<file path="config.mk">
export PLATFORM = asap7
export DESIGN_NAME = spram_ctrl
export DESIGN_NICKNAME = d
export VERILOG_FILES = /design/src/rtl/spram_ctrl_pkg.sv /design/src/rtl/spram_pwr_timer.sv /design/src/rtl/spram_ctrl.sv
export SDC_FILE = /design/constraint.sdc
export NUM_CORES = 1
export LEC_CHECK = 0
export BUFFER_PORTS_ARGS = -buffer_cell BUFx2_ASAP7_75t_R
export CORE_ASPECT_RATIO = 0.75
export CORE_MARGIN = 1
export CORE_UTILIZATION = 35
export CORNER = BC
export CTS_BUF_LIST = BUFx8_ASAP7_75t_R
export DETAILED_ROUTE_END_ITERATION = 12
export PLACE_DENSITY = 0.62
export SLEW_MARGIN = 30
export SYNTH_ARGS = -nofsm -noshare
export SYNTH_HDL_FRONTEND = slang
export SYNTH_HIERARCHICAL = 1
export SYNTH_MINIMUM_KEEP_SIZE = 0
export SYNTH_SLANG_ARGS = --single-unit
</file>
<file path="constraint.sdc">
# times in ps, capacitances in fF
create_clock -name clk -period 315 [get_ports clk]
set_input_delay 94.5 -clock clk [delete_from_list [all_inputs] [get_ports clk]]
set_output_delay 94.5 -clock clk [all_outputs]
set_load 1 [all_outputs]
</file>
<file path="src/rtl/spram_ctrl_pkg.sv">
// Shared types and helpers for the SPRAM sequencer and its power timer.
package spram_ctrl_pkg;

   // Width of the SPRAM word address before the half-select bit is appended.
   localparam int SPRAM_WORD_W = 13;

   typedef enum logic [1:0] {
      ACC_IDLE = 2'd0,
      ACC_LO   = 2'd1,
      ACC_HI   = 2'd2,
      ACC_TAIL = 2'd3
   } acc_state_t;

   typedef enum logic [1:0] {
      PWR_RUN   = 2'd0,
      PWR_STBY  = 2'd1,
      PWR_SLEEP = 2'd2,
      PWR_WAKE  = 2'd3
   } pwr_state_t;

   // Two byte enables become a four-bit nibble write mask.
   function automatic logic [3:0] mask_expand(input logic [1:0] be);
      return {be[1], be[1], be[0], be[0]};
   endfunction

endpackage

</file>
<file path="src/rtl/spram_pwr_timer.sv">
// Idle/wake timing and power-state FSM for one SPRAM macro.
//
// state     | meaning
// ----------+---------------------------------------------------------
// PWR_RUN   | RAM fully powered; idle_cnt counts idle cycles
// PWR_STBY  | STANDBY asserted; idle_cnt keeps counting towards sleep
// PWR_SLEEP | SLEEP and STANDBY asserted; waits for a request or !pwr_en
// PWR_WAKE  | SLEEP released; wake_cnt down-counts the settle time
module spram_pwr_timer
   import spram_ctrl_pkg::*;
#(
   parameter int STBY_IDLE  = 16,
   parameter int SLEEP_IDLE = 1024,
   parameter int WAKE_CYC   = 3,
   parameter int CNT_W      = 11
) (
   input  logic       clk,
   input  logic       reset,
   input  logic       busy,
   input  logic       req_valid,
   input  logic       pwr_en,
   output logic       awake,
   output logic       standby,
   output logic       sleep,
   output pwr_state_t state
);

   localparam logic [CNT_W-1:0] STBY_TC  = CNT_W'(STBY_IDLE - 1);
   localparam logic [CNT_W-1:0] SLEEP_TC = CNT_W'(SLEEP_IDLE - 1);
   localparam logic [CNT_W-1:0] WAKE_TC  = CNT_W'(WAKE_CYC - 1);

   pwr_state_t       state_nxt;
   logic [CNT_W-1:0] idle_cnt;
   logic [CNT_W-1:0] wake_cnt;
   logic             idle_tick;

   // A request on the threshold cycle suppresses the tick, so the request wins.
   assign idle_tick = !busy && !req_valid && pwr_en;

   // Power state register.
   always_ff @(posedge clk) begin
      if (reset) state <= PWR_RUN;
      else       state <= state_nxt;
   end

   // Power state transitions.
   always_comb begin
      state_nxt = state;
      unique case (state)
         PWR_RUN:   if (idle_tick && idle_cnt == STBY_TC) state_nxt = PWR_STBY;
         PWR_STBY:  if (req_valid || !pwr_en) state_nxt = PWR_RUN;
                    else if (idle_tick && idle_cnt == SLEEP_TC) state_nxt = PWR_SLEEP;
         PWR_SLEEP: if (req_valid || !pwr_en) state_nxt = PWR_WAKE;
         PWR_WAKE:  if (wake_cnt == '0) state_nxt = PWR_RUN;
         default:   state_nxt = PWR_RUN;
      endcase
   end

   // Idle up-counter (shared by both thresholds) and wake settle down-counter.
   always_ff @(posedge clk) begin
      if (reset) begin
         idle_cnt <= '0;
         wake_cnt <= '0;
      end else begin
         case (state)
            PWR_RUN, PWR_STBY: idle_cnt <= idle_tick ? idle_cnt + CNT_W'(1) : '0;
            PWR_SLEEP:         if (state_nxt == PWR_WAKE) idle_cnt <= '0;
            default:           idle_cnt <= '0;
         endcase
         if (state == PWR_SLEEP && state_nxt == PWR_WAKE) wake_cnt <= WAKE_TC;
         else if (state == PWR_WAKE && wake_cnt != '0)    wake_cnt <= wake_cnt - CNT_W'(1);
      end
   end

   // Macro power pins decoded from the state.
   always_comb begin
      awake   = (state == PWR_RUN);
      standby = (state == PWR_STBY) || (state == PWR_SLEEP);
      sleep   = (state == PWR_SLEEP);
   end

endmodule

</file>
<file path="src/rtl/spram_ctrl.sv">
// 32-bit request port to 16-bit SPRAM sequencer: two halfword beats per word.
//
// state    | meaning
// ---------+---------------------------------------------------------
// ACC_IDLE | no access; ready when the RAM is awake
// ACC_LO   | low halfword beat, address {word,0}
// ACC_HI   | high halfword beat, address {word,1}; low read half arrives
// ACC_TAIL | reads only: high read half arrives, RAM deselected
module spram_ctrl
   import spram_ctrl_pkg::*;
#(
   parameter int ADDR_W     = 13,
   parameter int STBY_IDLE  = 16,
   parameter int SLEEP_IDLE = 1024,
   parameter int WAKE_CYC   = 3,
   parameter int CNT_W      = 11
) (
   input  logic              clk,
   input  logic              reset,
   input  logic              pwr_en,
   input  logic              req_valid,
   output logic              req_ready,
   input  logic              req_we,
   input  logic [3:0]        req_be,
   input  logic [ADDR_W-1:0] req_addr,
   input  logic [31:0]       req_wdata,
   output logic              resp_valid,
   output logic [31:0]       resp_rdata,
   output logic              ram_cs,
   output logic              ram_we,
   output logic [13:0]       ram_addr,
   output logic [3:0]        ram_mask,
   output logic [15:0]       ram_din,
   input  logic [15:0]       ram_dout,
   output logic              ram_standby,
   output logic              ram_sleep,
   output logic [1:0]        pwr_state
);

   acc_state_t              state;
   acc_state_t              state_nxt;
   logic [ADDR_W-1:0]       addr_q;
   logic                    we_q;
   logic [3:0]              be_q;
   logic [31:0]             wdata_q;
   logic [31:0]             rdata_q;
   logic                    resp_q;
   logic [SPRAM_WORD_W-1:0] addr_ext;
   logic                    awake;
   logic                    accept;
   pwr_state_t              pwr_st;

   spram_pwr_timer #(
      .STBY_IDLE  (STBY_IDLE),
      .SLEEP_IDLE (SLEEP_IDLE),
      .WAKE_CYC   (WAKE_CYC),
      .CNT_W      (CNT_W)
   ) u_pwr_timer (
      .clk       (clk),
      .reset     (reset),
      .busy      (state != ACC_IDLE),
      .req_valid (req_valid),
      .pwr_en    (pwr_en),
      .awake     (awake),
      .standby   (ram_standby),
      .sleep     (ram_sleep),
      .state     (pwr_st)
   );

   // Ready is masked during reset so every output reads 0 while it is held.
   assign req_ready  = (state == ACC_IDLE) && awake && !reset;
   assign accept     = req_valid && req_ready;
   assign addr_ext   = SPRAM_WORD_W'(addr_q);
   assign resp_valid = resp_q;
   assign resp_rdata = rdata_q;
   assign pwr_state  = pwr_st;

   // Access state register.
   always_ff @(posedge clk) begin
      if (reset) state <= ACC_IDLE;
      else       state <= state_nxt;
   end

   // Access sequencing: writes skip TAIL since no read data is outstanding.
   always_comb begin
      state_nxt = state;
      case (state)
         ACC_IDLE: if (accept) state_nxt = ACC_LO;
         ACC_LO:   state_nxt = ACC_HI;
         ACC_HI:   state_nxt = we_q ? ACC_IDLE : ACC_TAIL;
         ACC_TAIL: state_nxt = ACC_IDLE;
         default:  state_nxt = ACC_IDLE;
      endcase
   end

   // Request capture, read-data merge and the one-cycle response pulse.
   always_ff @(posedge clk) begin
      if (reset) begin
         addr_q  <= '0;
         we_q    <= 1'b0;
         be_q    <= '0;
         wdata_q <= '0;
         rdata_q <= '0;
         resp_q  <= 1'b0;
      end else begin
         if (accept) begin
            addr_q  <= req_addr;
            we_q    <= req_we;
            be_q    <= req_be;
            wdata_q <= req_wdata;
         end
         if (state == ACC_HI && !we_q) rdata_q[15:0]  <= ram_dout;
         if (state == ACC_TAIL)        rdata_q[31:16] <= ram_dout;
         resp_q <= (state == ACC_HI && we_q) || (state == ACC_TAIL);
      end
   end

   // SPRAM pin drive; everything idles at 0 outside the two beats.
   always_comb begin
      ram_cs   = 1'b0;
      ram_we   = 1'b0;
      ram_addr = '0;
      ram_mask = '0;
      ram_din  = '0;
      case (state)
         ACC_LO: begin
            ram_cs   = 1'b1;
            ram_we   = we_q;
            ram_addr = {addr_ext, 1'b0};
            ram_din  = wdata_q[15:0];
            ram_mask = we_q ? mask_expand(be_q[1:0]) : 4'b0000;
         end
         ACC_HI: begin
            ram_cs   = 1'b1;
            ram_we   = we_q;
            ram_addr = {addr_ext, 1'b1};
            ram_din  = wdata_q[31:16];
            ram_mask = we_q ? mask_expand(be_q[3:2]) : 4'b0000;
         end
         default: ;
      endcase
   end

endmodule

</file>
==> out/metrics.yaml, run 1 <==
yosys:
  synth_comb_area_leader: "simple AND/OR/NAND/NOR gates"
  netlist_top_cells_area: "DFFHQNx1 (42%), NOR2x1 (8.2%), AND5x1 (8.1%)"
  synth.distinct_cells: 40
  synth_area_um2: 76.14
  ys_top_cells_by_count: "DFFHQNx1 (109), NOR2x1 (71), AND5x1 (53)"
  synthXorXnorAreaFrac_pct: 2.145
  synth.avg_cell_area_um2: 0.1340
  synth-simple-area-share_pct: 28.67
  synth_compound_area_share_pct: 18.48
  syn_inst: 568
  yosysWarnings: 33
  synth-adder-area-share_pct: 0
  synth.largest_area_cell: "DFFHQNx1"
  synth_seq_cells: 109
  synth_top_area_share_pct: 41.75
  synth-async-reset-ratio_pct: 0
  yosys_most_used_dff: "DFFHQNx1"
  yosysSeqAreaShare_pct: 41.75
  syn_nets: 638
  synth_most_common_cell: "DFFHQNx1"
pwr:
  powerDensity_nw_per_um2: 12670
  seqPwrFrac_pct: 52.8
  power.leakage_uw: 0.05470
  p_switching_uw: 320.1
  clkPwrFrac_pct: 30.9
  p_comb_share_pct: 16.2
  p_int_uw: 799.8
  vdd_drop_max_mv: 3.304
  p_sw_share_pct: 28.58
global_routing:
  grt_overflow: 0
  grt_max_degree: 84
  track_usage_pct: 7.771
  grt_pass1_vias: 5490
  grt_pass1_wl_um: 2771
timing:
  rsz0062_at_grt: "no"
  slew_headroom_pct: 38.82
  whs_ps: 35.05
  worst_slack_ps: 20.90
  finalSetupTns_ps: 0
  tightestPinTransition_ps: 195.8
  drv_slew: 0
  hold_viol: 0
  skew_ps: 2.558
  fin_crit_sh_pct: 93.37
  setup_viol: 0
  max_freq_ghz: 3.400
  min_period_ps: 294.1
cts:
  ctsHtreeMaxLevel: 3
  postCtsHoldBufs: 0
  cts_resized: 0
  cts_root_buf: "BUFx8"
  clock_sinks: 109
  cts_buffer_depth: 2
  cts_buffers: 9
  insertion_delay_ps: 43
  cts_tree: "done"
  clkSlewWorstSetupHoldPaths_ps: 16
  postCtsSetupBuffers: 0
place:
  dp_cells: 763
  gp_congestion: 0.5536
  port_buffers: 143
  hpwl_um: 1264
  preCtsSetupSlack_ps: 50.89
  dpl_cell_area_um2: 85.92
setup_path:
  cp.arrival_ps: 200
  rr_endpoint: "wdata_q[26]"
  rrSetupSlack_ps: 72
  worstPathRequired_ps: 221
  r2r_start: "state[0]"
  crit_type: "reg2out"
  worstRegToRegCells: 5
  path_max_fanout: 10
  cp-start-kind: "flip-flop"
  endpoint_kind: "output pin"
die:
  rows: 47
  die_x_um: 19.03
  initial_utilization_pct: 35.38
  fp.dieH_um: 14.77
  die_area_um2: 281.1
  ios: 144
  core_um2: 215.2
outcome:
  status: "completed"
finish:
  fin_area_um2: 88.40
  drive_gt1_share_pct: 43.65
  nets: 750
  syn_to_final_growth_pct: 16.10
  antenna_cells: 0
  fin_cells: 779
  fill_cells: 1045
worst_hold_path:
  hold_end: "u_pwr_timer/wake_cnt[10]"
  min_path_type: "reg2reg"
  hp-start: "u_pwr_timer/wake_cnt[10]"
  holdPathStages: 1
drt:
  firstDrtPassIters: 4
  wirelength_um: 1812
  vias: 5686
  wl_per_cell_um: 2.326
  via_per_inst: 7.299
  route.detailed.drc: 0
  drt_iter0_drc: 173
  ant_nets: 0
job:
  cap_violations: 0
state kept, by name, indices dropped and copies added (netlist names):
signal / flops
u_pwr_timer/wake_cnt: 11
state: 2
wdata_q: 32
addr_ext: 13
be_q: 4
u_pwr_timer/state: 2
resp_valid: 1
u_pwr_timer/idle_cnt: 11
resp_rdata: 32
we_q: 1
cell type report:
type | instances | area, um^2 | area share (%)
repair buffers | 154 | 11.50 | 13.01
multi-input cells | 354 | 37.53 | 42.45
flip-flops and latches | 109 | 31.78 | 35.96
well taps | 94 | 2.741 | 3.101
inverters | 52 | 2.362 | 2.672
clock inverters | 7 | 0.9040 | 1.023
clock buffers | 9 | 1.575 | 1.781
layer usage:
layer / wire length, um / GRT usage (%) / up-vias
M5: 82 / 2.465 / 0
M1: - / - / 2229
M2: 780 / 18.60 / 3016
M7: 0 / 0 / -
M6: 0 / 0 / 0
M4: 136 / 2.359 / 96
M3: 813 / 14.52 / 345
critical path, stage by stage (launching register included):
cell and delay [ps]:
DFFHQNx1 56, INVx1 21, NAND2x1 18, BUFx3 28, OAI22x1 14, BUFx2 17
metrics by stage:
stage                     total power, uW  utilization, %
final                                1120           41.08
after global routing                 1149           41.08
after CTS                            1127           41.08
after detailed placement            791.2           39.93
after global placement              789.1           39.93
after floorplan                     746.2               -
power groups by stage:
stage                     clock network [uW]  logic, uW  registers [uW]
final                                    346        182             592
after global routing                     367        190             593
after CTS                                353        182             592
after detailed placement                   0        181             610
after global placement                     0        179             610
after floorplan                            0        142             605
cells by family (layout without fill, tap and decap cells):
kind of cell | after synthesis | count (layout)
and+or+nand+nor | 222 | 222
AOI/OAI and AO/OA | 122 | 122
buffers and inverters | 105 | 222
xor gates and xnor gates | 10 | 10
DFF | 109 | 109
worst max-delay path by stage:
stage	slack [ps]	end	start	depth (start not counted)
floorplan	31	req_ready	reset	5
global placement	54	u_pwr_timer/wake_cnt[6]	reset	4
detailed placement	51	u_pwr_timer/wake_cnt[6]	reset	4
CTS	19	ram_din[15]	state[1]	5
global route	10	ram_din[5]	state[1]	5
finish	21	ram_din[3]	state[1]	5
placed cells by master (no fill, tap or decap), types with 4 or more instances in the layout:
master      n
BUFx2     143
DFFHQNx1  109
NOR2x1     71
AND5x1     53
AO21x2     49
INVx1      48
OA211x2    33
NAND2x1    26
OR3x1      25
OAI22x1    16
AND2x2     12
AND3x1      9
BUFx8       9
BUFx3       9
AOI21x1     6
AND4x1      6
OR4x2       5
AO21x1      5
XOR2x2      5
OAI21x1     5
OR2x2       4
Note: power is estimated with default switching activity, not from simulation.
==> run 2: changes to the inputs <==
--- a/config.mk
+++ b/config.mk
@@ -10,7 +10,6 @@
 export CORE_MARGIN = 1
 export CORE_UTILIZATION = 35
 export CORNER = BC
-export CTS_BUF_LIST = BUFx8_ASAP7_75t_R
 export DETAILED_ROUTE_END_ITERATION = 12
 export PLACE_DENSITY = 0.62
 export SLEW_MARGIN = 30
@@ -19,3 +18,4 @@
 export SYNTH_HIERARCHICAL = 1
 export SYNTH_MINIMUM_KEEP_SIZE = 0
 export SYNTH_SLANG_ARGS = --single-unit
+export TNS_END_PERCENT = 50
==> out/metrics.yaml, run 2 (synthesis results as in run 1) <==
outcome:
  status: "completed"
timing:
  setup_viol: 0
  rsz0062_at_grt: "no"
  whs_ps: 35.66
  tightestPinTransition_ps: 193.0
  min_period_ps: 303.7
  drv_slew: 0
  slew_headroom_pct: 39.69
  fin_crit_sh_pct: 96.40
  skew_ps: 3.323
  max_freq_ghz: 3.293
  finalSetupTns_ps: 0
  hold_viol: 0
finish:
  layout_commonest_cell: "BUFx2"
  nets: 750
  final_cell_mix: "BUFx2 (143), DFFHQNx1 (108), NOR2x1 (71)"
  fin_area_um2: 88.28
  fill_cells: 1047
  antenna_cells: 0
  syn_to_final_growth_pct: 15.95
  drive_gt1_share_pct: 43.80
worst_hold_path:
  hold_end: "u_pwr_timer/wake_cnt[10]"
  holdPathStages: 1
  min_path_type: "reg2reg"
  hp-start: "u_pwr_timer/wake_cnt[10]"
cts:
  cts_buffer_depth: 2
  clock_sinks: 109
  cts_root_buf: "BUFx4"
  cts_resized: 0
  clkSlewWorstSetupHoldPaths_ps: 25
  cts_buffers: 9
  insertion_delay_ps: 51
  cts_tree: "done"
  postCtsSetupBuffers: 0
  ctsHtreeMaxLevel: 3
  postCtsHoldBufs: 0
drt:
  via_per_inst: 7.358
  firstDrtPassIters: 5
  ant_nets: 0
  vias: 5732
  wl_per_cell_um: 2.335
  wirelength_um: 1819
  route.detailed.drc: 0
  drt_iter0_drc: 142
place:
  gp_congestion: 0.5536
  dpl_cell_area_um2: 85.92
  hpwl_um: 1264
  port_buffers: 143
setup_path:
  endpoint_kind: "output pin"
  cp.buffers_inverters: 3
  path_max_fanout: 9
  max_stage_delay_ps: 64
  rrSetupSlack_ps: 69
  r2r_start: "state[0]"
  cp.arrival_ps: 209
  crit_type: "reg2out"
  worstPathRequired_ps: 221
  worstRegToRegCells: 5
  cp-start-kind: "flip-flop"
  slowest_stage: "DFFHQNx1"
  rr_endpoint: "wdata_q[26]"
  crit_chain: "INVx1, NAND2x1, BUFx3, OAI22x1, BUFx2"
  cpLargestDelayFamily: "flip-flops"
  path_depth: 5
global_routing:
  track_usage_pct: 7.799
  grt_overflow: 0
  grt_pass1_wl_um: 2773
  grt_max_degree: 84
  grt_pass1_vias: 5491
pwr:
  vdd_drop_max_mv: 3.720
  power.leakage_uw: 0.05465
  powerDensity_nw_per_um2: 12610
die:
  rows: 47
  fp.dieH_um: 14.77
  die_x_um: 19.03
  ios: 144
  die_area_um2: 281.1
  initial_utilization_pct: 35.38
  core_um2: 215.2
job:
  cap_violations: 0
-- run 2: metal layers --
layer	track usage (%)	part of all wire, %	wire, um	up-vias
M7	0	0	0	-
M6	0	0	0	0
M5	2.285	4.3	79	0
M4	2.692	7.4	135	97
M3	14.54	45	817	331
M2	18.56	43	787	3075
M1	-	-	-	2229
-- run 2: per-stage QoR --
| step | power [uW] | setup slack, ps | utilization [%] | instances |
|---|---|---|---|---|
| 3_3_place_gp | 789.1 | 53.91 | 39.93 | 763 |
| 6_report | 1113 | 11.35 | 41.03 | 779 |
| 4_1_cts | 1119 | 9.171 | 41.02 | 779 |
| 5_1_grt | 1143 | 1.025 | 41.03 | 779 |
| 3_5_place_dp | 791.2 | 50.89 | 39.93 | 763 |
| 2_1_floorplan | 746.2 | 31.10 | - | 568 |
-- run 2: power by group --
part / switching [uW] / leakage [uW] / internal, uW
clock: 195 / 0.00182 / 147
sequential: 25.9 / 0.0179 / 563
combinational: 95.1 / 0.0350 / 87.0
-- run 2: worst max-delay path by stage --
stage,startpoint,slack (ps),to
after floorplan,reset,31,req_ready
after global placement,reset,54,u_pwr_timer/wake_cnt[6]
after detailed placement,reset,51,u_pwr_timer/wake_cnt[6]
after CTS,state[1],9,ram_din[15]
after global routing,state[0],1,ram_din[15]
final,state[0],11,ram_din[15]
-- run 2: cell type report --
| cell class | instances | area (um^2) | area share, % |
|---|---|---|---|
| Clock buffer | 11 | 1.589 | 1.800 |
| Clock inverter | 5 | 0.7582 | 0.8588 |
| Inverter | 52 | 2.362 | 2.675 |
| Multi-Input combinational cell | 354 | 37.53 | 42.51 |
| Sequential cell | 109 | 31.80 | 36.02 |
| Tap cell | 94 | 2.741 | 3.105 |
| Timing Repair Buffer | 154 | 11.50 | 13.03 |
-- run 2: worst reg2reg max path, stage by stage (launching register included) --
cell and delay, ps:
DFFHQNx1 64, AND2x4 37, INVx3 11, OR4x2 53, BUFx6f 33, AO21x2 46
==> run 3: changes to the inputs <==
--- a/config.mk
+++ b/config.mk
@@ -11,11 +11,9 @@
 export CORE_UTILIZATION = 35
 export CORNER = BC
 export DETAILED_ROUTE_END_ITERATION = 12
-export PLACE_DENSITY = 0.62
+export PLACE_DENSITY = 0.63
 export SLEW_MARGIN = 30
 export SYNTH_ARGS = -nofsm -noshare
 export SYNTH_HDL_FRONTEND = slang
-export SYNTH_HIERARCHICAL = 1
-export SYNTH_MINIMUM_KEEP_SIZE = 0
 export SYNTH_SLANG_ARGS = --single-unit
 export TNS_END_PERCENT = 50
==> out/metrics.yaml, run 3 <==
outcome:
  status: "completed"
global_routing:
  grt_pass1_vias: 4938
  grt_use_m3_pct: 12.44
  use_m4_pct: 3.725
  grt_pass1_wl_um: 2412
  grt_max_degree: 88
  grt.m2_usage_pct: 15.61
  grt_overflow: 0
  busiest_layer: "M2"
  track_usage_pct: 6.885
drt:
  route.detailed.drc: 0
  via_per_inst: 7.011
  wl_per_cell_um: 2.058
  dr_wl_m3_um: 689
  drt_iter0_drc: 116
  ant_nets: 0
  vias: 5167
  firstDrtPassIters: 3
  wirelength_um: 1517
  wl_m4_um: 162
  wl_m2_um: 601
yosys:
  ys_top_cells_by_count: "DFFHQNx1 (109), NAND2x1 (90), OA211x2 (88)"
  synth_seq_cells: 109
  syn_nets: 591
  synth_top_area_share_pct: 44.41
  synth_area_um2: 71.57
  synth.distinct_cells: 31
  synthXorXnorAreaFrac_pct: 0.8963
  yosysWarnings: 1
  synth-adder-area-share_pct: 0
  synth_compound_area_share_pct: 23.63
  synth_most_common_cell: "DFFHQNx1"
  yosysSeqAreaShare_pct: 44.41
  synth-async-reset-ratio_pct: 0
  synth.avg_cell_area_um2: 0.1374
  yosys_most_used_dff: "DFFHQNx1"
  netlist_top_cells_area: "DFFHQNx1 (44%), OA211x2 (14%), NAND2x1 (11%)"
  synth-simple-area-share_pct: 22.51
  synth.largest_area_cell: "DFFHQNx1"
  syn_inst: 521
  synth_comb_area_leader: "compound AO/OA/AOI/OAI gates"
setup_path:
  slowest_stage: "DFFHQNx1"
  crit_chain: "INVx1, NAND2x1, BUFx6f, OAI22x1, AND2x2, BUFx2"
  endpoint_kind: "output pin"
  worstPathRequired_ps: 221
  path_max_fanout: 18
  cp.arrival_ps: 210
  crit_type: "reg2out"
  max_stage_delay_ps: 51
  cp-start-kind: "flip-flop"
timing:
  finalSetupTns_ps: 0
  fin_crit_sh_pct: 96.67
  slew_headroom_pct: 59.00
  max_freq_ghz: 3.284
  hold_viol: 0
  min_period_ps: 304.5
  rsz0062_at_grt: "no"
  worst_slack_ps: 10.49
  drv_slew: 0
  tightestPinTransition_ps: 131.2
  setup_viol: 0
  skew_ps: 3.466
die:
  core_um2: 200.1
  fp.dieH_um: 14.38
  initial_utilization_pct: 35.77
  die_x_um: 18.51
  die_area_um2: 266.3
  rows: 45
  ios: 144
pwr:
  power.leakage_uw: 0.05182
  vdd_drop_max_mv: 4.478
  powerDensity_nw_per_um2: 12720
cts:
  cts_root_buf: "BUFx4"
  cts_tree: "done"
  cts_buffers: 9
  ctsHtreeMaxLevel: 3
  clock_sinks: 109
  insertion_delay_ps: 52
  clkSlewWorstSetupHoldPaths_ps: 24
  cts_buffer_depth: 2
worst_hold_path:
  min_path_type: "reg2reg"
place:
  dpl_cell_area_um2: 81.78
  hpwl_um: 1097
  preCtsSetupSlack_ps: 47.49
  port_buffers: 143
  gp_congestion: 0.5353
finish:
  layout_commonest_cell: "BUFx2"
  final_cell_mix: "BUFx2 (143), DFFHQNx1 (109), NAND2x1 (89)"
  fin_area_um2: 84.21
  drive_gt1_share_pct: 44.36
  nets: 712
  antenna_cells: 0
  syn_to_final_growth_pct: 17.66
job:
  cap_violations: 0
[run 3: cell types whose count changed in the layout (fill, tap and decap cells not counted), sizes merged, moves of 5 or more]
cell and change:
NAND2 +63, OA211 +55, NOR2 -53, AND5 -51, AO21 -51, OR3 -11
AND2 -6, AO31 +5
[run 3: through the flow]
| stage | hold WS (ps) | util (%) | instances | total power, uW |
|---|---|---|---|---|
| after floorplan | 43.75 | - | 521 | 719.6 |
| after global placement | 45.64 | 40.87 | 719 | 760.1 |
| after detailed placement | 45.91 | 40.87 | 719 | 761.9 |
| after CTS | 46.97 | 41.98 | 735 | 1078 |
| after global routing | 50.42 | 42.08 | 737 | 1102 |
| final | 46.62 | 42.08 | 737 | 1071 |
[run 3: cell families (layout without fill, tap and decap cells)]
kind of cell	count (synthesis)	in the layout
AO/OA/AOI/OAI	134	134
XOR/XNOR	4	4
buffers and inverters	99	225
flip-flops	109	109
AND/OR/NAND/NOR	175	175
[run 3: final timing paths]
kind | from | end | slack, ps | cells after the start
worst max-delay path | state[0] | ram_mask[2] | 10 | 6
worst min-delay path | u_pwr_timer.wake_cnt[10] | u_pwr_timer.wake_cnt[10] | 47 | 2
worst max register to register | u_pwr_timer.state[0] | addr_ext[10] | 88 | 5
worst min register to register | u_pwr_timer.wake_cnt[10] | u_pwr_timer.wake_cnt[10] | 47 | 2
[run 3: critical path: cells and delay by family, from the launching register on]
| kind | cells | cell delay (ps) |
|---|---|---|
| AO/OA/AOI/OAI | 1 | 11 |
| AND/OR/NAND/NOR | 2 | 39 |
| flip-flops | 1 | 51 |
| buffers and inverters | 3 | 56 |
[run 3: metal layers]
layer	vias to the layer above	share of wire (%)
M2	2748	40
M7	-	0
M4	88	11
M1	2041	-
M3	290	45
M6	0	0
M5	0	4.2
[run 3: layout make-up]
class / count / area, um^2
clock buffers: 12 / 1.589
fillers: 986 / 115.9
well taps: 90 / 2.624
inverters: 55 / 2.420
flip-flops and latches: 109 / 31.78
clock inverters: 4 / 0.4374
multi-input cells: 313 / 33.80
repair buffers: 154 / 11.56
[run 3: where the power goes]
part           internal, uW  leakage (uW)  total (uW)  switching, uW
combinational          82.4        0.0323         158           76.1
sequential              560        0.0178         585           25.1
clock                   138       0.00167         327            190
[run 3: timing repair]
item | CTS | global route
resized for setup | 6 | 1
hold buffers | 0 | 0
setup endpoints to repair | 29 | 14
setup buffers | 0 | 2
cloned | 0 | 0
